==> config.mk <==
export PLATFORM = asap7
export DESIGN_NAME = vram_arbiter
export DESIGN_NICKNAME = d
export VERILOG_FILES = /design/src/rtl/vram_pkg.sv /design/src/rtl/vram_arb_pipe.sv /design/src/rtl/vram_arbiter.sv
export SDC_FILE = /design/constraint.sdc
export NUM_CORES = 1
export LEC_CHECK = 0
export BUFFER_PORTS_ARGS = -buffer_cell BUFx2_ASAP7_75t_R
export CORE_MARGIN = 1.5
export CORE_UTILIZATION = 45
export CORNER = BC
export DETAILED_ROUTE_END_ITERATION = 7
export GPL_TIMING_DRIVEN = 0
export PLACE_DENSITY = 0.73
export SLEW_MARGIN = 20
export SYNTH_ARGS = -nofsm -noshare
export SYNTH_HDL_FRONTEND = slang
export SYNTH_HIERARCHICAL = 1
export SYNTH_MINIMUM_KEEP_SIZE = 0
export SYNTH_SLANG_ARGS = --single-unit
export TNS_END_PERCENT = 50
==> constraint.sdc <==
# times in ps, capacitances in fF
create_clock -name clk -period 372 [get_ports clk]
set_input_delay 37.2 -clock clk [delete_from_list [all_inputs] [get_ports clk]]
set_output_delay 37.2 -clock clk [all_outputs]
set_load 5 [all_outputs]
==> src/rtl/vram_pkg.sv <==
// rtl/vram_pkg.sv - shared widths and pipeline owner tags for the VRAM arbiter
package vram_pkg;
   localparam int ADDR_W = 14;
   localparam int DATA_W = 16;

   typedef enum logic [1:0] {
      OWN_NONE = 2'd0,
      OWN_DISP = 2'd1,
      OWN_CPU  = 2'd2
   } owner_t;
endpackage

==> src/rtl/vram_arb_pipe.sv <==
// rtl/vram_arb_pipe.sv - two-stage owner-tag pipeline that steers SPRAM read data
// back to the requester that issued the access.
module vram_arb_pipe
   import vram_pkg::*;
#(
   parameter int DATA_W = vram_pkg::DATA_W
) (
   input  logic              clk,
   input  logic              reset,
   input  owner_t            issue_tag,
   input  logic              issue_we,
   input  logic [DATA_W-1:0] ram_rdata,
   output logic              disp_valid,
   output logic [DATA_W-1:0] disp_rdata,
   output logic              cpu_ack,
   output logic [DATA_W-1:0] cpu_rdata
);

   owner_t tag_s1;
   owner_t tag_s2;
   logic   we_s1;
   logic   we_s2;

   always_ff @(posedge clk or posedge reset) begin
      if (reset) begin
         tag_s1     <= OWN_NONE;
         tag_s2     <= OWN_NONE;
         we_s1      <= 1'b0;
         we_s2      <= 1'b0;
         disp_valid <= 1'b0;
         cpu_ack    <= 1'b0;
         disp_rdata <= '0;
         cpu_rdata  <= '0;
      end else begin
         tag_s1     <= issue_tag;
         we_s1      <= issue_we;
         tag_s2     <= tag_s1;
         we_s2      <= we_s1;
         disp_valid <= (tag_s2 == OWN_DISP);
         cpu_ack    <= (tag_s2 == OWN_CPU);
         // ram_rdata belongs to the stage-2 access; only the owner's register moves
         if (tag_s2 == OWN_DISP)
            disp_rdata <= ram_rdata;
         if (tag_s2 == OWN_CPU && !we_s2)
            cpu_rdata <= ram_rdata;
      end
   end

endmodule

==> src/rtl/vram_arbiter.sv <==
// rtl/vram_arbiter.sv - shares one SPRAM between VGA scanout and the CPU screen port,
// display first with a starvation counter that forces a CPU slot.
module vram_arbiter
   import vram_pkg::*;
#(
   parameter int ADDR_W       = vram_pkg::ADDR_W,
   parameter int DATA_W       = vram_pkg::DATA_W,
   parameter int STARVE_LIMIT = 4
) (
   input  logic              clk,
   input  logic              reset,
   input  logic              disp_req,
   input  logic [ADDR_W-1:0] disp_addr,
   output logic              disp_gnt,
   output logic              disp_valid,
   output logic [DATA_W-1:0] disp_rdata,
   input  logic              cpu_req,
   input  logic              cpu_we,
   input  logic [ADDR_W-1:0] cpu_addr,
   input  logic [DATA_W-1:0] cpu_wdata,
   output logic              cpu_gnt,
   output logic              cpu_ack,
   output logic [DATA_W-1:0] cpu_rdata,
   output logic [ADDR_W-1:0] ram_addr,
   output logic [DATA_W-1:0] ram_wdata,
   output logic              ram_we,
   output logic              ram_en,
   input  logic [DATA_W-1:0] ram_rdata
);

   localparam logic [3:0] LIMIT = 4'(STARVE_LIMIT);

   logic   [3:0] starve_cnt;
   logic         cpu_win;
   logic         disp_win;
   owner_t       issue_tag;

   // Grants are held low during reset so nothing is issued from a stale request.
   always_comb begin
      cpu_win   = 1'b0;
      disp_win  = 1'b0;
      issue_tag = OWN_NONE;
      if (!reset) begin
         if (cpu_req && (!disp_req || starve_cnt == LIMIT)) begin
            cpu_win   = 1'b1;
            issue_tag = OWN_CPU;
         end else if (disp_req) begin
            disp_win  = 1'b1;
            issue_tag = OWN_DISP;
         end
      end
   end

   assign disp_gnt = disp_win;
   assign cpu_gnt  = cpu_win;

   always_ff @(posedge clk or posedge reset) begin
      if (reset) begin
         ram_addr   <= '0;
         ram_wdata  <= '0;
         ram_we     <= 1'b0;
         ram_en     <= 1'b0;
         starve_cnt <= '0;
      end else begin
         ram_en    <= cpu_win | disp_win;
         ram_we    <= cpu_win & cpu_we;
         ram_wdata <= (cpu_win && cpu_we) ? cpu_wdata : '0;
         if (cpu_win)
            ram_addr <= cpu_addr;
         else if (disp_win)
            ram_addr <= disp_addr;

         // Counts display grants that made a waiting CPU lose; saturates at the limit.
         if (!cpu_req || cpu_win)
            starve_cnt <= '0;
         else if (disp_win && starve_cnt != LIMIT)
            starve_cnt <= starve_cnt + 4'd1;
      end
   end

   vram_arb_pipe #(
      .DATA_W(DATA_W)
   ) u_pipe (
      .clk        (clk),
      .reset      (reset),
      .issue_tag  (issue_tag),
      .issue_we   (cpu_win & cpu_we),
      .ram_rdata  (ram_rdata),
      .disp_valid (disp_valid),
      .disp_rdata (disp_rdata),
      .cpu_ack    (cpu_ack),
      .cpu_rdata  (cpu_rdata)
   );

endmodule

== Word level (Yosys, flattened, before mapping) ==
Cells that the tools add are included.
Widths: inputs -> output; s select.
Word-level totals
  word-level logic and storage cells: 43
  bits in latches: 0
  bits in writable memories: 0
  memory bits (read-only): 0
  output and inout bits: 68
  register bits after elaboration: 75
  memories: 0
  input port bits: 65
Cells by class
  multiplexer cells: 13
  $add $sub $neg: 1
  eq/ne operators: 4
  shift operators: 0
  multipliers: 0
  magnitude comparators: 0
  reduce and logical (&&, ||, !) cells: 11
  bitwise gates (word level): 2
  div/mod/pow operators: 0
Operators by type and width (number)
  $mux 14: 2
  $mux 16: 1
  $mux 4: 2
  $mux 1: 6
  $add 4x1->4 const B: 1
  $eq 4x3->1 const B: 1
  $logic_and 1x1->1: 4
  $mux 2: 2
  $ne 4x3->1 const B: 1
  $reduce_bool 2->1: 2
  $logic_not 1->1: 3
  $eq 2x1->1 const B: 1
  $eq 2x2->1 const B: 1
  $logic_or 1x1->1: 2
  $and 1x1->1: 1
  $or 1x1->1: 1

== Longest topological paths before layout ==
  depth in word-level cells: 8
  mapped depth: 6
  depth with buffers taken out: 4

== Cells and area by module ==
Netlist, hierarchy kept.
Modules (own cells, without submodules)
  vram_arb_pipe: seq. area each 15.163 um^2, cells an instance 176, area an instance 25.661 um^2, instances 1
  vram_arbiter: seq. area each 13.647 um^2, cells an instance 139, area an instance 22.803 um^2, instances 1

== Worst setup path after synthesis ==
No wires, ideal clock.
  path kind: input to output
  start point: input reset
  end point: output cpu_gnt
  slack: 182.8 ps
  buffers on the path: 1
  stages on the path: 5
  arrival: 152.0 ps
  required time: 334.8 ps
  cell sequence: INVx3 > AND2x2 > NAND2x1 > BUFx3 > INVx1
Between the ends
  word-level cells in the longest chain between the ends: 1
Ends and longest elaborated chain
  start, declared: line vram_arbiter.sv:11  | input logic reset,
  $mux 1: line vram_arbiter.sv:43  | if (!reset) begin
  end, declared: line vram_arbiter.sv:21  | output logic cpu_gnt,
Every way passes these cells.

== Final worst setup path ==
  start point: register starve_cnt[0]
  end point: output cpu_gnt
Between the ends
  word-level cells in the longest chain between the ends: 5
Ends and longest elaborated chain
  start, declared: line vram_arbiter.sv:33  | logic [3:0] starve_cnt;
  start signal, assigned: line vram_arbiter.sv:77  | starve_cnt <= starve_cnt + 4'd1;
  $eq 4x3->1: line vram_arbiter.sv:44  | if (cpu_req && (!disp_req || starve_cnt == LIMIT)) begin
  $logic_or 1x1->1: line vram_arbiter.sv:44
  $logic_and 1x1->1: line vram_arbiter.sv:44
  $mux 1: line vram_arbiter.sv:44
  $mux 1: line vram_arbiter.sv:43
Every way passes these cells.

==> run summary <==
The CTS H-tree depth was 3. The tools report the critical path launch point type as a register. Timing analysis after detailed placement gives a worst setup slack of 132 ps. The total overflow left after global routing is 0.

The synthesized design contains 76 register bits. The worst min-delay path startpoint was cpu_req. The worst-case vdd ir drop was 4330 uV.

The setup check on the worst reg-to-reg path leaves a slack of 180 ps. The area growth from synthesis to layout is 37.9%. The clock slew at the register clock pins of the worst setup and hold paths was 29 ps; the detail-routed net length per standard cell was 1.73 microns. Entering global routing, the biggest net connects 43 pins. In the synthesized netlist, the number of instances is 315.

In this run the standard cell core region covers 103 sq um. The tree is rooted in a BUFx2. During synthesis, Yosys emitted a total of 33 warnings. The setup TNS was 0 ps. The effective utilization at floorplan is 0.470.

During placement, the flow inserted port buffers numbering 131. The share of synthesized registers carrying an async set or reset was 1.00; the die height was 13.4 microns. By startpoint and endpoint, the worst setup path is classified as reg -> out. Detailed routing inserted a total of 3671 vias. For the wire length of the first global-routing pass, the log shows 1710 microns. After detailed routing, the total wire length is 1090 microns. The clock reaches the later pin of the worst-skew pair after 47 ps.

The tools report the maximum count of clock buffers along a single path as 2. The number of fill cells came out at 570. The run finished with clean final reports. The site row count is 37. Pin placement for this block handled 133 I/O pins. Setup slack closes at 106 ps. The hold path endpoint is starve_cnt[2]. TritonCTS built the clock tree. The logs give 0 for the count of nets left with antenna violations after detail routing and 335 ps for the required time at the worst-slack endpoint. The run gives 0.649 as the utilization after layout. CTS saw 76 sinks. Worst hold slack: 5.26 ps. The power per cell area was 11200 mW/mm^2.

For this run, the leading register cell type out of synthesis is DFFASRHQNx1. The netlist area before placement came out at 48.5 sq um. After layout, the design draws a total of 0.749 mW. The pre-antenna-repair detailed-routing pass consisted of 2 iterations.

The relative slew slack is 0.677. The number of violations reported at the end of detailed-routing iteration 0 came out at 121. The logs give 869 microns for the post-DP HPWL and 3501 for the number of global-route vias before repair. The worst hold path was traced through 2 stages. The final setup violation count was 0. The logs give 0 for the max-slew violation count and 0 for the final hold violation count.

The tools report the worst endpoint data arrival time as 229 ps. After detailed routing, the number of remaining DRC violations is 0. Post-CTS repair changed the size of 0 cells. TritonCTS created 9 clock buffers.

The critical register-to-register path startpoint is starve_cnt[0]. The number of cells on the worst reg-to-reg path is 5. The number of different library cells used by synthesis comes to 27.

The synthesized area per cell was 0.154 sq um. The clock skew after layout was 5.22 ps. The total die area was 179 sq um; the net count of the finished layout was 614. Max-cap violations in this run came to 0. The measured slew at the worst slew-check pin is 103 ps, and the count of antenna diodes in the layout is 0.

The tools report the register area share after synthesis as 0.594. The run gives 63.4 sq um as the placed instance area. Including well taps, the total number of placed cells is 594. Summing all multi-input logic gate instances after layout gives 13.5 sq um. In this run the static leakage power is 31.4 nW. In this run the worst path has a maximum fanout of 10. The run gives 3760 MHz as the achievable frequency. The via density per instance came out at 5.85. In this run the horizontal extent of the chip is 13.4 microns. The finished layout holds 628 standard cells, fillers aside. The fraction of final layout cells with drive strength greater than 1 works out to 0.444. Setup repair after global routing left no endpoint under its margin. The share of the clock period used by the worst path is 0.716. The combined flip-flop and latch cell area was 28.8 sq um. The path class of the lowest-slack min-delay path is in -> reg. The smallest clock period supported by the final layout is computed as 266 ps. The destination of the worst register-to-register timing path is ram_addr[8].

The logs give 0.0741 for the global-route usage over all layers and 66.8 sq um for the post-route standard cell area excluding fillers. The worst setup path is captured at a primary output. At the end of routability-driven placement, the weighted congestion stood at 0.535.
[critical path, cell delays in order (launching register included)]
cell and delay (ps):
DFFASRHQNx1 64, AND2x4 22, AO31x2 18, NAND2x1 20, BUFx3 24, INVx1 10
BUFx2 21
[report_power, final]
group	internal [mW]	switching, mW	leakage (nW)	total, mW
combinational	0.0870	0.129	21.1	0.216
sequential	0.285	0.0182	8.76	0.303
clock	0.124	0.106	1.60	0.230
total	0.496	0.252	31.4	0.749
[layout by cell type, fill, tap and decap left out, types with 3 or more instances in the layout]
master	instances
BUFx2	164
INVx1	94
DFFASRHQNx1	76
TIEHIx1	76
AND2x2	23
OA21x2	19
AND4x1	19
OR3x1	18
AOI21x1	16
OA222x2	14
BUFx6f	6
AO21x1	4
BUFx12	3
BUFx8	3
[per-layer routing]
layer / vias up / GRT usage / routed length [microns]
M1: 1389 / - / -
M2: 1937 / 0.147 / 360
M3: 270 / 0.146 / 521
M4: 71 / 0.0415 / 146
M5: 4 / 0.0308 / 59
M6: 0 / 0 / 0
M7: - / 0 / 0
[repair_timing]
| item | 4_1_cts | 5_1_grt |
|---|---|---|
| setup buffers | 0 | 0 |
| hold endpoints to repair | 16 | 0 |
| hold buffers | 16 | 0 |
[registers in the layout, indices dropped and copies added (netlist names)]
name and count:
u_pipe/cpu_rdata 16, ram_addr 14, starve_cnt 4, u_pipe/cpu_ack 1, u_pipe/we_s2 1, u_pipe/we_s1 1
u_pipe/tag_s2 2, u_pipe/disp_rdata 16, u_pipe/disp_valid 1, u_pipe/tag_s1 2, ram_wdata 16, ram_en 1
ram_we 1
[Yosys cell counts, types with 4 or more instances]
master / instances / area, sq um
OR3x1: 18 / 1.57
AND2x2: 23 / 2.01
AOI21x1: 16 / 1.87
BUFx2: 8 / 0.583
INVx1: 94 / 4.11
DFFASRHQNx1: 76 / 28.8
AO21x1: 4 / 0.350
OA222x2: 14 / 2.45
BUFx6f: 4 / 0.583
OA21x2: 19 / 1.94
AND4x1: 19 / 1.94
[cells by family (layout without fill, tap and decap cells)]
group | Yosys count | count (layout) | share of synthesized area
compound gates | 57 | 57 | 0.148
flops | 76 | 76 | 0.594
other cells | 2 | 76 | 0.00181
simple gates | 67 | 67 | 0.131
buf+inv | 113 | 278 | 0.125
[how the worst max path moves through the flow]
| stage | startpoint | end | slack [ps] |
|---|---|---|---|
| floorplan | reset | cpu_gnt | 183 |
| global placement | reset | cpu_gnt | 135 |
| detailed placement | reset | cpu_gnt | 132 |
| CTS | starve_cnt[0] | cpu_gnt | 106 |
| global route | starve_cnt[0] | cpu_gnt | 97 |
| finish | starve_cnt[0] | cpu_gnt | 106 |
[cell type report]
class | count | area share
plain buffers | 16 | 0.0257
clock buffers | 15 | 0.0281
clock inverters | 1 | 0.00131
inverters | 97 | 0.0646
multi-input cells | 124 | 0.202
flip-flops and latches | 76 | 0.431
well taps | 74 | 0.0323
tie cells | 76 | 0.0497
repair buffers | 149 | 0.165
Power figures use the tool's default switching activity.
